===== src/rtl/mem_port_ctrl.sv =====
// -----------------------------------------------------------------------------
// mem_port_ctrl
//
// Sequential initiator for one port of the 16-bit, byte-addressed dual-port
// data memory. Turns single load/store requests from the core into properly
// sequenced address / data / write-enable activity on the memory port.
//
// The memory always writes two bytes (addr, addr+1) and its write-enable is
// edge- and address-sensitive. This block therefore:
//   - holds mem_addr/mem_wdata stable for SETUP_CYCLES cycles before mem_we rises,
//   - pulses mem_we for exactly one cycle,
//   - holds address and data for one more cycle after mem_we falls.
// Byte stores use read-modify-write so that the byte at addr+1 is rewritten
// with its current value.
//
// Optional feature macro: MEMCTL_BYTE_RMW_EN
//   defined   : byte loads and read-modify-write byte stores.
//   undefined : req_byte is ignored and every access is a 16-bit word access.
//
// Parameters
//   SETUP_CYCLES  address/data setup cycles before mem_we rises (1..7)
//
// Ports
//   clk        in   system clock, rising edge
//   rstz       in   asynchronous active-low reset
//   req_valid  in   request present
//   req_ready  out  request accepted this cycle (registered)
//   req_we     in   1 = store, 0 = load
//   req_byte   in   1 = byte access, 0 = word access
//   req_addr   in   byte address (word is big-endian {mem[a], mem[a+1]})
//   req_wdata  in   store data (byte store uses [7:0])
//   rsp_valid  out  response present
//   rsp_ready  in   consumer takes the response
//   rsp_rdata  out  load data, 16'h0000 for stores
//   mem_addr   out  memory address
//   mem_wdata  out  memory write data
//   mem_we     out  memory write-enable
//   mem_rdata  in   memory read data (combinational from mem_addr)
//   dvdd/dgnd  io   supply pins, no logic
// -----------------------------------------------------------------------------
module mem_port_ctrl #(
    parameter int unsigned SETUP_CYCLES = 1
) (
    input  logic        clk,
    input  logic        rstz,
    input  logic        req_valid,
    output logic        req_ready,
    input  logic        req_we,
    input  logic        req_byte,
    input  logic [15:0] req_addr,
    input  logic [15:0] req_wdata,
    output logic        rsp_valid,
    input  logic        rsp_ready,
    output logic [15:0] rsp_rdata,
    output logic [15:0] mem_addr,
    output logic [15:0] mem_wdata,
    output logic        mem_we,
    input  logic [15:0] mem_rdata,
    inout  wire         dvdd,
    inout  wire         dgnd
);

    typedef enum logic [2:0] {
        ST_IDLE  = 3'd0,
        ST_RD    = 3'd1,
        ST_SETUP = 3'd2,
        ST_WR    = 3'd3,
        ST_HOLD  = 3'd4,
        ST_RESP  = 3'd5
    } state_e;

    // Counter reload value: SETUP lasts SETUP_CYCLES cycles, counting down to 0.
    localparam logic [2:0] SETUP_LAST = 3'(SETUP_CYCLES - 1);

    state_e      state_q, state_d;
    logic        we_q, we_d;
    logic [2:0]  cnt_q, cnt_d;
    logic [15:0] cap_q, cap_d;
    logic [15:0] mem_addr_q, mem_addr_d;
    logic [15:0] mem_wdata_q, mem_wdata_d;
    logic        mem_we_q, mem_we_d;
    logic        req_ready_q, req_ready_d;
    logic        rsp_valid_q, rsp_valid_d;
    logic [15:0] rsp_rdata_q, rsp_rdata_d;

    logic        accept_s;
    logic        acc_byte_s;
    logic        is_byte_s;
    logic [15:0] merge_s;

    // Supply pins are pass-through only; folding them here keeps them visibly consumed.
    logic unused_supply_s;
    assign unused_supply_s = dvdd ^ dgnd;

    assign accept_s = req_valid & req_ready_q;

`ifdef MEMCTL_BYTE_RMW_EN
    logic       byte_q, byte_d;
    logic [7:0] wbyte_q, wbyte_d;

    // Latch byte-access attributes of the accepted request.
    always_comb begin
        byte_d  = byte_q;
        wbyte_d = wbyte_q;
        if (accept_s) begin
            byte_d  = req_byte;
            wbyte_d = req_wdata[7:0];
        end else begin
            byte_d  = byte_q;
            wbyte_d = wbyte_q;
        end
    end

    // Byte-attribute registers.
    always_ff @(posedge clk or negedge rstz) begin
        if (!rstz) begin
            byte_q  <= 1'b0;
            wbyte_q <= 8'h00;
        end else begin
            byte_q  <= byte_d;
            wbyte_q <= wbyte_d;
        end
    end

    assign acc_byte_s = req_byte;
    assign is_byte_s  = byte_q;
    // New byte goes to addr; addr+1 gets back exactly what was just read there.
    assign merge_s    = {wbyte_q, mem_rdata[7:0]};
`else
    logic unused_byte_s;
    assign unused_byte_s = req_byte;
    assign acc_byte_s    = 1'b0;
    assign is_byte_s     = 1'b0;
    assign merge_s       = mem_wdata_q;
`endif

    // Next-state and next-output logic for the access sequencer.
    always_comb begin
        state_d     = state_q;
        we_d        = we_q;
        cnt_d       = cnt_q;
        cap_d       = cap_q;
        mem_addr_d  = mem_addr_q;
        mem_wdata_d = mem_wdata_q;
        rsp_valid_d = rsp_valid_q;
        rsp_rdata_d = rsp_rdata_q;

        case (state_q)
            ST_IDLE: begin
                if (accept_s) begin
                    we_d       = req_we;
                    mem_addr_d = req_addr;
                    if (req_we && !acc_byte_s) begin
                        mem_wdata_d = req_wdata;
                        cnt_d       = SETUP_LAST;
                        state_d     = ST_SETUP;
                    end else begin
                        // Loads and byte stores both read first.
                        state_d = ST_RD;
                    end
                end else begin
                    state_d = ST_IDLE;
                end
            end
            ST_RD: begin
                cap_d = mem_rdata;
                if (we_q) begin
                    mem_wdata_d = merge_s;
                    cnt_d       = SETUP_LAST;
                    state_d     = ST_SETUP;
                end else begin
                    state_d = ST_RESP;
                end
            end
            ST_SETUP: begin
                if (cnt_q == 3'd0) begin
                    state_d = ST_WR;
                end else begin
                    cnt_d = cnt_q - 3'd1;
                end
            end
            ST_WR: begin
                state_d = ST_HOLD;
            end
            ST_HOLD: begin
                state_d = ST_RESP;
            end
            ST_RESP: begin
                // First RESP cycle formats and registers the response.
                if (!rsp_valid_q) begin
                    rsp_valid_d = 1'b1;
                    if (we_q) begin
                        rsp_rdata_d = 16'h0000;
                    end else if (is_byte_s) begin
                        rsp_rdata_d = {8'h00, cap_q[15:8]};
                    end else begin
                        rsp_rdata_d = cap_q;
                    end
                end else if (rsp_ready) begin
                    rsp_valid_d = 1'b0;
                    state_d     = ST_IDLE;
                end else begin
                    rsp_valid_d = 1'b1;
                end
            end
            default: begin
                state_d = ST_IDLE;
            end
        endcase

        // Registered strobes follow the state being entered.
        req_ready_d = (state_d == ST_IDLE);
        mem_we_d    = (state_d == ST_WR);
    end

    // State and registered outputs; async clear drops mem_we immediately.
    always_ff @(posedge clk or negedge rstz) begin
        if (!rstz) begin
            state_q     <= ST_IDLE;
            we_q        <= 1'b0;
            cnt_q       <= 3'd0;
            cap_q       <= 16'h0000;
            mem_addr_q  <= 16'h0000;
            mem_wdata_q <= 16'h0000;
            mem_we_q    <= 1'b0;
            req_ready_q <= 1'b0;
            rsp_valid_q <= 1'b0;
            rsp_rdata_q <= 16'h0000;
        end else begin
            state_q     <= state_d;
            we_q        <= we_d;
            cnt_q       <= cnt_d;
            cap_q       <= cap_d;
            mem_addr_q  <= mem_addr_d;
            mem_wdata_q <= mem_wdata_d;
            mem_we_q    <= mem_we_d;
            req_ready_q <= req_ready_d;
            rsp_valid_q <= rsp_valid_d;
            rsp_rdata_q <= rsp_rdata_d;
        end
    end

    assign req_ready = req_ready_q;
    assign rsp_valid = rsp_valid_q;
    assign rsp_rdata = rsp_rdata_q;
    assign mem_addr  = mem_addr_q;
    assign mem_wdata = mem_wdata_q;
    assign mem_we    = mem_we_q;

endmodule


===== config.mk =====
export PLATFORM = asap7
export DESIGN_NAME = mem_port_ctrl
export DESIGN_NICKNAME = d
export VERILOG_FILES = /design/src/rtl/mem_port_ctrl.sv
export SDC_FILE = /design/constraint.sdc
export NUM_CORES = 1
export LEC_CHECK = 0
export ABC_AREA = 1
export BUFFER_PORTS_ARGS = -buffer_cell BUFx4_ASAP7_75t_R
export CAP_MARGIN = 20
export CORE_AREA = 1 1 15.7 8.6
export CORNER = WC
export CTS_CLUSTER_DIAMETER = 25
export CTS_CLUSTER_SIZE = 24
export DETAILED_ROUTE_END_ITERATION = 10
export DIE_AREA = 0 0 16.7 9.6
export GPL_TIMING_DRIVEN = 0
export MAX_ROUTING_LAYER = M5
export PLACE_DENSITY = 0.75
export RECOVER_POWER = 25
export SLEW_MARGIN = 40
export SYNTH_ARGS = -nofsm -noshare
export SYNTH_HDL_FRONTEND = slang
export SYNTH_SLANG_ARGS = --single-unit

===== constraint.sdc =====
# times in ps, capacitances in fF
create_clock -name clk -period 660 [get_ports clk]
set_input_delay 0 -clock clk [delete_from_list [all_inputs] [get_ports clk]]
set_output_delay 0 -clock clk [all_outputs]
set_load 0.5 [all_outputs]

# Word level (Yosys, flattened, before mapping)
# Index checks and enable logic that the tools add are counted.
dict set report totals {
  elab_cells 46
  output_inout_bits 53
  reg_bits 74
  input_bits 54
}
dict set report classes {
  add_sub_neg 1
  reduce_logical 8
  bitwise 2
  n_eq_ne 10
  n_mux 15
}
# op count
set ops {}
lappend ops {{two-way mux 3 bit} 9}
lappend ops {{case mux 3 bit (6 select lines)} 1}
lappend ops {{two-way mux 16 bit} 1}
lappend ops {{equality test 3 x 2 -> 1 bit (second input constant)} 3}
lappend ops {{zero test 3 bit} 3}
lappend ops {{case mux 3 bit (3 select lines)} 1}
lappend ops {{inequality test 2 bit (second input constant)} 4}
lappend ops {{equality test 3 bit (second input constant)} 2}
lappend ops {{AND reduction 5 bit} 1}
lappend ops {{AND reduction 2 bit} 2}
lappend ops {{equality test 3 x 1 -> 1 bit (second input constant)} 1}
lappend ops {{AND reduction 3 bit} 1}
lappend ops {{nonzero test 3 bit} 1}
lappend ops {{subtractor 3 x 1 -> 3 bit (second input constant)} 1}
lappend ops {{two-way mux 1 bit} 2}
lappend ops {{two-way mux 2 bit} 1}
lappend ops {{bitwise AND 1 bit} 1}
lappend ops {{NOT 1 bit} 1}

# Logic depth before layout (Yosys ltp)
# Gate-level depths: netlist of the first run.
dict set report logic_depth {
  word_depth 4
  ltp_mapped 7
}

# Worst setup path before layout of the first run
# OpenSTA, ideal clock, no wires.
dict set report synth_path {
  path_type {register to register}
  start {register state_q[2]}
  end {register rsp_rdata_q[10] (netlist: rsp_rdata[10])}
  t_required_ps 626.2
  synth_period_minus_slack_ps 338.4
  arrival_ps 304.5
  setup_time_ps 33.8
  path_slack_ps 321.6
  stages_incl_launch_ff 8
  path_cell_list {DFFASRHQNx1 BUFx12f INVx5 NAND2x2 NOR2x2 BUFx4f AND3x1 AO21x2}
}
dict set report synth_via {
  elab_chain_len 2
}
# element line
set synth_rtl {}
lappend synth_rtl {{start: declaration} 75} ;# state_e state_q, state_d;
lappend synth_rtl {{start signal: assignment} 230} ;# state_q <= state_d;
lappend synth_rtl {{equality test 3 bit} 148} ;# case (state_q)
lappend synth_rtl {{AND reduction 2 bit (no source line)} n/a}
lappend synth_rtl {{end signal: assignment} 239} ;# rsp_rdata_q <= rsp_rdata_d;
lappend synth_rtl {{end: declaration} 84} ;# logic [15:0] rsp_rdata_q, rsp_rdata_d;
# No other way between the ends.
# A chain may end at the register's enable or synchronous reset.

# Worst setup path after layout of the first run
dict set report layout_path {
  start {register state_q[1]}
  end {register mem_wdata_q[4] (netlist: mem_wdata[4])}
}
dict set report layout_via {
  elab_chain_len 2
}
# element line
set layout_rtl {}
lappend layout_rtl {{zero test 3 bit} 148}
lappend layout_rtl {{AND reduction 3 bit (no source line)} n/a}
lappend layout_rtl {{end signal: assignment} 235} ;# mem_wdata_q <= mem_wdata_d;
lappend layout_rtl {{end: declaration} 80} ;# logic [15:0] mem_wdata_q, mem_wdata_d;
# No other way between the ends.

==> qor.txt, run 1 <==
DR vias: 4,214
Max Slew Vio Count: 0
vias in the first global route: 4,193
chip width: 16.70 µm
critical path endpoint category: flip-flop
Gate Count Post-Synth: 353
synthesized area: 52.88 µm²
Worst R2R Setup Slack: 273 ps
max-cap check violation count: 0
Clock Latency Late Sink: 92 ps
die extent in y: 9.600 µm
Core Region: 106.7 µm²
Setup Buffers After CTS: 0
CTS buffer count: 9
syn_area_per_cell: 0.1498 µm²
antenna viol nets, final: 0
share of cells above drive strength 1: 52.00%
final instance area: 81.37 µm²
total track usage: 11.44%
critical path class: reg -> reg
sequential area share after synthesis: 53.05%
Starting Density: 49.57%
post-synth cell types: 24
synthesis-stage register bit count: 74
CP max stage delay: 110 ps
Worst Hold Depth: 4
slowest CP cell: DFFASRHQNx1
Worst EP arrival: 451 ps
DR DRC count: 0
final worst-path cycle share: 58.69%
Fmax: 2582 MHz
setup TNS: 0 ps
Hold Crit Endpoint: mem_addr[11]$_DFFE_PN0P_
placement row count: 27
Post-Route Skew: 5.751 ps
leakage power figure: 0.8394 µW
Yosys Warn Count: 1
placed cell areas: 68.76 µm²
Area growth syn-to-layout: 53.87%
endpoints left unconstrained: 2
hold crit path type: in -> reg
final WL: 1126 µm
critical path required time: 723 ps
root buffer cell: BUFx4
GRT overflow: 0
Clock Tree Buf Depth: 2
HP Start: req_addr[11]
Final Hold Vio Count: 0
# nets final: 751
cts repair resizes: 0
dpl hpwl: 750.1 µm
VDD IR max: 2.760 mV
gp weighted congestion: 0.5798
slew of the pin with the lowest slew margin: 206.9 ps
num ports: 107
Clock Sinks: 74
CTS tree: done
RSZ-0062 raised after global routing: false
IO Port Bufs: 103
Die Footprint: 160.3 µm²
clock-pin slew on the worst setup and hold paths: 38 ps
pwr dens: 7647 nW/µm²
CP Max Fanout: 10
R2R cell count: 7
crit start category: flip-flop
largest net degree at the start of global routing: 32
crit-path cells: BUFx12f, NAND3x2, NOR2x2, BUFx6f, NOR2x1, AO21x2, BUFx2
first-pass GRT wire length: 1814 µm
wire per inst: 1.493 µm
mean number of vias per cell: 5.589
outcome: finished, final reports clean
first-pass detailed-route iteration total: 2
ANT cells: 0
relative slew slack: 35.35%
Worst R2R End: mem_wdata[4]$_DFFE_PN0P_
Initial DRC Count: 42
Final Critical Period: 387.3 ps
Reg2Reg Launch Point: state_q[1]$_DFF_PN0_
htree depth: 3
Setup-failing EPs final: 0
## critical path: cells and delay by family, from the launching register on
kind / cells / cell delay, ps
flip-flops: 1 / 110
AND/OR/NAND/NOR: 3 / 101
AO/OA/AOI/OAI: 1 / 29
buffers and inverters: 3 / 114
## cell usage after synthesis
master       number  area [µm²]
INVx1            61       2.668
NAND2x2           4      0.5832
BUFx3             7      0.6124
AO21x2           37       3.776
NAND3x1           3      0.4811
DFFASRHQNx1      74       28.05
NOR3x1            2      0.3208
BUFx2             2      0.1458
BUFx12f           3      0.7873
INVx2             4      0.2333
OAI21x1           5      0.5832
BUFx6f            3      0.4374
AOI21x1           5      0.5832
TIEHIx1           1     0.04374
AND3x1           17       1.487
NOR2x1           54       4.724
BUFx4f            2      0.2333
NAND2x1          28       2.449
OA21x2           18       1.837
AND2x4            1      0.1458
AO21x1           13       1.137
NAND3x2           2      0.5832
INVx5             1      0.1021
NOR2x2            6      0.8748
## layout make-up
cell class	count	area, µm²
sequential	74	28.05
tie	74	3.237
timing repair buffer	258	21.81
inverter	66	3.003
fill	514	25.31
clock inverter	6	0.7873
multi-input combinational	195	19.57
tap	54	1.575
buffer	17	2.216
clock buffer	10	1.123
## state kept, by name, indices dropped and copies added (netlist names)
signal     cells
rsp_valid      1
cap_q         16
mem_wdata     16
mem_addr      16
req_ready      1
rsp_rdata     16
state_q        3
cnt_q          3
mem_we         1
we_q           1
## worst max path at each step
stage | start | end | depth (start not counted)
after floorplan | state_q[2]$_DFF_PN0_ | rsp_rdata[10]$_DFFE_PN0P_ | 7
after global placement | state_q[2]$_DFF_PN0_ | rsp_rdata[9]$_DFFE_PN0P_ | 7
after detailed placement | state_q[2]$_DFF_PN0_ | rsp_rdata[11]$_DFFE_PN0P_ | 7
after CTS | state_q[1]$_DFF_PN0_ | mem_wdata[9]$_DFFE_PN0P_ | 7
after global routing | state_q[1]$_DFF_PN0_ | mem_wdata[4]$_DFFE_PN0P_ | 7
final | state_q[1]$_DFF_PN0_ | mem_wdata[4]$_DFFE_PN0P_ | 7
## timing repair
item,4_1_cts,5_1_grt
endpoints found under the setup margin,0,0
hold buffers,121,32
endpoints found under the hold margin,127,43
## kinds of logic after synthesis
family / count (synthesis) / share of synthesized area, %
DFF: 74 / 53.05
AOI/OAI and AO/OA: 78 / 14.97
and+or+nand+nor: 117 / 22.03
buffers and inverters: 83 / 9.870
other: 1 / 0.08271
## stage by stage
step | instances | util (%) | hold WS (ps) | worst slack, ps | total power, µW
floorplan | 426 | - | -28.25 | 321.6 | 420.6
global placement | 583 | 63.89 | 48.21 | 308.1 | 504.5
detailed placement | 585 | 64.45 | 17.48 | 305.1 | 509.2
CTS | 722 | 74.51 | -52.48 | 276.1 | 614.6
global route | 754 | 76.27 | 1.179 | 259.0 | 646.7
finish | 754 | 76.27 | 6.004 | 272.7 | 622.3
## per-layer routing
layer	part of all wire [%]	routed length [µm]	track usage, %	up-vias
M4	8.7	98	3.817	73
M2	35	395	17.10	2222
M3	50	566	18.47	231
M5	6.0	67	3.720	0
M6	0	0	-	0
M1	-	-	-	1688
M7	0	0	-	-
## placed cells by master, fill, tap and decap left out, types with 17 or more instances in the layout
| cell | n |
|---|---|
| AND3x1 | 17 |
| AO21x2 | 37 |
| TIEHIx1 | 74 |
| OA21x2 | 18 |
| BUFx4 | 112 |
| NOR2x1 | 54 |
| DFFASRHQNx1 | 74 |
| NAND2x1 | 28 |
| INVx1 | 61 |
| BUFx2 | 157 |
## report_power, final
group	leakage, µW	internal (µW)	switching [µW]
clock	0.0288	28.6	40.0
sequential	0.181	176	34.6
combinational	0.630	201	141
total	0.839	406	215
(Power assumes the default switching activity.)
==> run 2, diff against run 1 <==
Settings changed: CORE_AREA 1 1 15.7 8.6 to 1 1 15.8 8.7, DIE_AREA 0 0 16.7 9.6 to 0 0 16.8 9.7, PLACE_DENSITY 0.75 to 0.76.
Clock period 660 ps to 340 ps, I/O delays scaled along.
==> run 2 against run 1 <==
The flow now finishes with violations (negative setup slack). Global-route usage increased by 0.91 points. Cell area increased by 4.0%. Clock power increased by 86%.
==> qor.txt, run 2 (synthesis results as in run 1) <==
leakage power figure: 0.9377 µW (was 0.8394 µW)
relative slew slack: 18.01% (was 35.35%)
root buffer cell: BUFx4 (unchanged)
first-pass detailed-route iteration total: 6 (was 2)
switching part of the total: 35.34% (was 34.61%)
setup ws final: -8.995 ps (was 272.7 ps)
final WL: 1276 µm (was 1126 µm)
Hold Crit Endpoint: mem_wdata[14]$_DFFE_PN0P_ (was mem_addr[11]$_DFFE_PN0P_)
Internal Power: 779.5 µW (was 406.1 µW)
WHS: 4.636 ps (was 6.004 ps)
Reg2Reg Launch Point: state_q[1]$_DFF_PN0_ (unchanged)
slew of the pin with the lowest slew margin: 262.4 ps (was 206.9 ps)
most frequent cells in the layout: BUFx2, BUFx4, DFFASRHQNx1, TIEHIx1, INVx1 (unchanged)
Worst EP arrival: 414 ps (was 451 ps)
Post-Route Skew: 5.978 ps (was 5.751 ps)
outcome: complete, but fails checks (was finished, final reports clean)
wire per inst: 1.640 µm (was 1.493 µm)
final worst-path cycle share: 102.6% (was 58.69%)
RSZ-0062 raised after global routing: true (was false)
M2 Wirelength: 487 µm (was 395 µm)
Die Footprint: 163.0 µm² (was 160.3 µm²)
Area growth syn-to-layout: 60.08% (was 53.87%)
max-cap check violation count: 0 (unchanged)
CP Max Fanout: 7 (was 10)
DR DRC count: 0 (unchanged)
IO Port Bufs: 103 (unchanged)
M4 wire length: 128 µm (was 98 µm)
dpl hpwl: 817.6 µm (was 750.1 µm)
CTS tree: done (unchanged)
htree depth: 3 (unchanged)
Psw: 426.5 µW (was 215.3 µW)
gp weighted congestion: 0.5913 (was 0.5798)
# nets final: 773 (was 751)
failing checks: negative setup slack
most common cell after layout, fill and taps aside: BUFx2 (unchanged)
Final Hold Vio Count: 0 (unchanged)
Sequential Power Share: 34.3% (was 33.9%)
die extent in y: 9.700 µm (was 9.600 µm)
critical path endpoint category: flip-flop (unchanged)
Core Region: 111.5 µm² (was 106.7 µm²)
chip width: 16.80 µm (was 16.70 µm)
DR vias: 4,414 (was 4,214)
critical path required time: 405 ps (was 723 ps)
Fmax: 2865 MHz (was 2582 MHz)
final instance area: 84.65 µm² (was 81.37 µm²)
Final Critical Period: 349.0 ps (was 387.3 ps)
Worst R2R Setup Slack: -9 ps (was 273 ps)
endpoints left unconstrained: 2 (unchanged)
Max Slew Vio Count: 0 (unchanged)
total track usage: 12.35% (was 11.44%)
Worst R2R End: mem_addr[0]$_DFFE_PN0P_ (was mem_wdata[4]$_DFFE_PN0P_)
M3 wire len: 607 µm (was 566 µm)
Worst Hold Depth: 4 (unchanged)
vias in the first global route: 4,192 (was 4,193)
setup TNS: -77.97 ps (was 0 ps)
placed cell areas: 68.26 µm² (was 68.76 µm²)
crit start category: flip-flop (unchanged)
Initial DRC Count: 68 (was 42)
R2R cell count: 6 (was 7)
largest net degree at the start of global routing: 75 (was 32)
Critical Path Start: state_q[1]$_DFF_PN0_ (unchanged)
Setup-failing EPs final: 22 (was 0)
Clock Tree Buf Depth: 2 (unchanged)
Clock Sinks: 74 (unchanged)
VDD IR max: 4.469 mV (was 2.760 mV)
placement row count: 28 (was 27)
worst slack, placed: -22.35 ps (was 305.1 ps)
HP Start: req_wdata[14] (was req_addr[11])
mean number of vias per cell: 5.674 (was 5.589)
hold crit path type: in -> reg (unchanged)
antenna viol nets, final: 0 (unchanged)
pwr dens: 14,260 nW/µm² (was 7647 nW/µm²)
Clk pwr share: 10.6% (was 11.0%)
num ports: 107 (unchanged)
Combinational Power Share: 55.1% (was 55.0%)
Starting Density: 47.45% (was 49.57%)
CTS buffer count: 9 (unchanged)
first-pass GRT wire length: 2004 µm (was 1814 µm)
critical path class: reg -> reg (unchanged)
clock-pin slew on the worst setup and hold paths: 37 ps (was 38 ps)
GRT overflow: 0 (unchanged)
share of cells above drive strength 1: 55.26% (was 52.00%)
ANT cells: 0 (unchanged)
Clock Latency Late Sink: 93 ps (was 92 ps)
## run 2: through the flow
stage                     power [µW]  instances  util [%]
after floorplan                816.1        426         -
after global placement         984.6        585     61.21
after detailed placement       992.8        585     61.25
after CTS                       1174        744     72.85
after global routing            1249        778     75.96
final                           1207        778     75.96
## run 2: what timing repair did
action	in CTS	in global routing
cloned	2	3
setup buffers	16	10
setup endpoints to repair	57	63
hold buffers	125	20
hold endpoints to repair	126	41
pin swaps	7	4
## run 2: power by group through the flow
stage | clock network (µW) | logic [µW] | registers [µW]
finish | 128 | 666 | 413
global route | 135 | 697 | 418
CTS | 130 | 636 | 409
detailed placement | 0 | 578 | 415
global placement | 0 | 570 | 414
floorplan | 0 | 410 | 406
## run 2: final cells by class
cell class | count | area, µm²
fillers | 484 | 26.80
inverters | 66 | 3.033
repair buffers | 280 | 24.28
flip-flops and latches | 74 | 28.05
well taps | 56 | 1.633
clock inverters | 5 | 0.4666
tie cells | 74 | 3.237
plain buffers | 17 | 2.449
multi-input cells | 195 | 20.34
clock buffers | 11 | 1.166
## run 2: worst max-delay path by stage
stage	slack (ps)	end
finish	-9	mem_addr[0]$_DFFE_PN0P_
global route	-19	mem_addr[0]$_DFFE_PN0P_
CTS	-11	mem_addr[2]$_DFFE_PN0P_
detailed placement	-22	we_q$_DFFE_PN0P_
global placement	-20	we_q$_DFFE_PN0P_
floorplan	2	rsp_rdata[10]$_DFFE_PN0P_
## run 2: worst max-delay path: stages, from the launching register on
cell and delay (ps):
DFFASRHQNx1 97, BUFx12 50, NAND3x2 34, NOR2x2 43, BUFx2 48, NOR2x1 19
AO21x1 26
## run 2: layer usage
metal | GRT usage [%] | part of all wire (%)
M2 | 22.11 | 38
M3 | 18.35 | 48
M4 | 3.577 | 10
M5 | 2.589 | 4.1
M6 | - | 0
M7 | - | 0
==> run 3, diff against run 2 <==
Settings changed: RECOVER_POWER 25 to 50.
==> run 3 against run 2 <==
The run still ends with negative setup slack unresolved. Highest routed layer unchanged. Maximum frequency grew 0.12%. Core utilization shrank 0.22 points. Die area is the same. Routed wire length grew 0.31%. Sequential share of layout area grew 0.097 points. Register-to-register slack is essentially flat. Combinational power is essentially flat. Non-clock buffer count is the same. Sequential power is essentially flat. Hold slack lost 0.53 ps. Worst setup slack gained 0.41 ps. Clock power is essentially flat. Critical path type unchanged.
==> qor.txt, run 3 (synthesis results as in run 1) <==
critical path required time: 405 ps (about the same)
Initial DRC Count: 74 (was 68)
pwr dens: 14,300 nW/µm² (was 14,260 nW/µm²)
leakage power figure: 0.9315 µW (was 0.9377 µW)
# nets final: 773 (unchanged)
DR DRC count: 0 (unchanged)
largest net degree at the start of global routing: 75 (unchanged)
area occupied by multi-input gates: 20.34 µm² (unchanged)
first-pass GRT wire length: 2004 µm (unchanged)
crit-path cells: BUFx12, NAND3x2, NOR2x2, BUFx2, NOR2x1, AO21x1 (unchanged)
most common cell after layout, fill and taps aside: BUFx2 (unchanged)
outcome: complete, but fails checks (unchanged)
critical path endpoint category: flip-flop (unchanged)
clock-pin slew on the worst setup and hold paths: 37 ps (about the same)
share of cells above drive strength 1: 55.26% (unchanged)
antenna viol nets, final: 0 (unchanged)
Final Hold Vio Count: 0 (unchanged)
Clock Latency Late Sink: 93 ps (about the same)
setup ws final: -8.582 ps (was -8.995 ps)
crit start category: flip-flop (unchanged)
mean number of vias per cell: 5.659 (was 5.674)
Clock Sinks: 74 (unchanged)
Worst Hold Depth: 4 (unchanged)
Core Region: 111.5 µm² (unchanged)
slew of the pin with the lowest slew margin: 256.5 ps (was 262.4 ps)
root buffer cell: BUFx4 (unchanged)
Fmax: 2869 MHz (was 2865 MHz)
chip width: 16.80 µm (unchanged)
vias in the first global route: 4,192 (unchanged)
max-cap check violation count: 0 (unchanged)
Post-Route Skew: 6.311 ps (was 5.978 ps)
Reg2Reg Launch Point: state_q[1]$_DFF_PN0_ (unchanged)
CP max stage delay: 97 ps (about the same)
worst slack, placed: -22.35 ps (unchanged)
CTS buffer count: 9 (unchanged)
setup TNS: -66.45 ps (was -77.97 ps)
Starting Density: 47.45% (unchanged)
critical path class: reg -> reg (unchanged)
endpoints left unconstrained: 2 (unchanged)
Clock Tree Buf Depth: 2 (unchanged)
post-layout util: 75.73% (was 75.96%)
WHS: 4.106 ps (was 4.636 ps)
first-pass detailed-route iteration total: 5 (was 6)
gp weighted congestion: 0.5913 (unchanged)
DR vias: 4,403 (was 4,414)
dpl hpwl: 817.6 µm (unchanged)
IO Port Bufs: 103 (unchanged)
R2R cell count: 6 (unchanged)
CP Max Fanout: 7 (unchanged)
Hold Crit Endpoint: mem_wdata[14]$_DFFE_PN0P_ (unchanged)
ANT cells: 0 (unchanged)
total track usage: 12.35% (unchanged)
Die Footprint: 163.0 µm² (unchanged)
most frequent cells in the layout: BUFx2, BUFx4, DFFASRHQNx1, TIEHIx1, INVx1 (unchanged)
M3 wire len: 608 µm (was 607 µm)
Fillers: 485 (was 484)
hold crit path type: in -> reg (unchanged)
die extent in y: 9.700 µm (unchanged)
failing checks: negative setup slack (unchanged)
GRT overflow: 0 (unchanged)
Reg area: 28.05 µm² (unchanged)
final WL: 1280 µm (was 1276 µm)
HP Start: req_wdata[14] (unchanged)
slowest CP cell: DFFASRHQNx1 (unchanged)
Worst EP arrival: 414 ps (about the same)
wire per inst: 1.645 µm (was 1.640 µm)
M2 Wirelength: 490 µm (was 487 µm)
relative slew slack: 19.85% (was 18.01%)
Worst R2R End: mem_addr[0]$_DFFE_PN0P_ (unchanged)
num ports: 107 (unchanged)
Final Critical Period: 348.6 ps (was 349.0 ps)
M4 wire length: 127 µm (was 128 µm)
final worst-path cycle share: 102.5% (was 102.6%)
htree depth: 3 (unchanged)
VDD IR max: 4.466 mV (was 4.469 mV)
Setup-failing EPs final: 19 (was 22)
placement row count: 28 (unchanged)
CTS tree: done (unchanged)
Worst R2R Setup Slack: -9 ps (about the same)
RSZ-0062 raised after global routing: true (unchanged)
Max Slew Vio Count: 0 (unchanged)
Area growth syn-to-layout: 59.61% (was 60.08%)
[run 3: layer usage]
| layer | vias up | global-route usage, % | share of wire (%) |
|---|---|---|---|
| M6 | 0 | - | 0 |
| M1 | 1731 | - | - |
| M7 | - | - | 0 |
| M4 | 68 | 3.577 | 9.9 |
| M2 | 2321 | 22.11 | 38 |
| M3 | 283 | 18.35 | 48 |
| M5 | 0 | 2.589 | 4.1 |
[run 3: worst max path at each step]
stage | start | depth (start not counted) | endpoint | slack (ps)
after floorplan | state_q[2]$_DFF_PN0_ | 7 | rsp_rdata[10]$_DFFE_PN0P_ | 2
after detailed placement | state_q[0]$_DFF_PN0_ | 6 | we_q$_DFFE_PN0P_ | -22
after CTS | state_q[2]$_DFF_PN0_ | 6 | mem_addr[2]$_DFFE_PN0P_ | -11
after global placement | state_q[0]$_DFF_PN0_ | 6 | we_q$_DFFE_PN0P_ | -20
after global routing | state_q[1]$_DFF_PN0_ | 6 | mem_addr[0]$_DFFE_PN0P_ | -19
final | state_q[1]$_DFF_PN0_ | 6 | mem_addr[0]$_DFFE_PN0P_ | -9
[run 3: area by class of cell]
class / instances / area share [%]
clock buffers: 11 / 1.382
repair buffers: 280 / 28.47
clock inverters: 5 / 0.5528
multi-input cells: 195 / 24.10
inverters: 66 / 3.593
tie cells: 74 / 3.835
well taps: 56 / 1.935
plain buffers: 17 / 2.902
flip-flops and latches: 74 / 33.24
[run 3: what timing repair did]
| action | CTS | global route |
|---|---|---|
| gates cloned | 2 | 3 |
| setup buffers | 16 | 10 |
| endpoints found under the hold margin | 126 | 41 |
| endpoints found under the setup margin | 57 | 63 |
| hold buffers | 125 | 20 |
| pin swaps | 7 | 4 |
[run 3: report_power, final]
group          leakage [µW]  internal, µW  switching, µW
sequential            0.181           343           70.9
combinational         0.724           382            281
clock                0.0269          53.8           74.5
total                 0.932           779            427
[run 3: critical path, delay by kind of cell, from the launching register on]
| family | cells | cell delay [ps] |
|---|---|---|
| buffers and inverters | 2 | 98 |
| and+or+nand+nor | 3 | 96 |
| AOI/OAI and AO/OA | 1 | 26 |
| DFF | 1 | 97 |
[run 3: stage by stage]
stage               total power (µW)  cell area (µm²)  cells
detailed placement             992.8            68.26    585
global route                    1249            84.40    778
finish                          1207            84.40    778
floorplan                      816.1            56.07    426
CTS                             1174            81.20    744
global placement               984.6            68.22    585
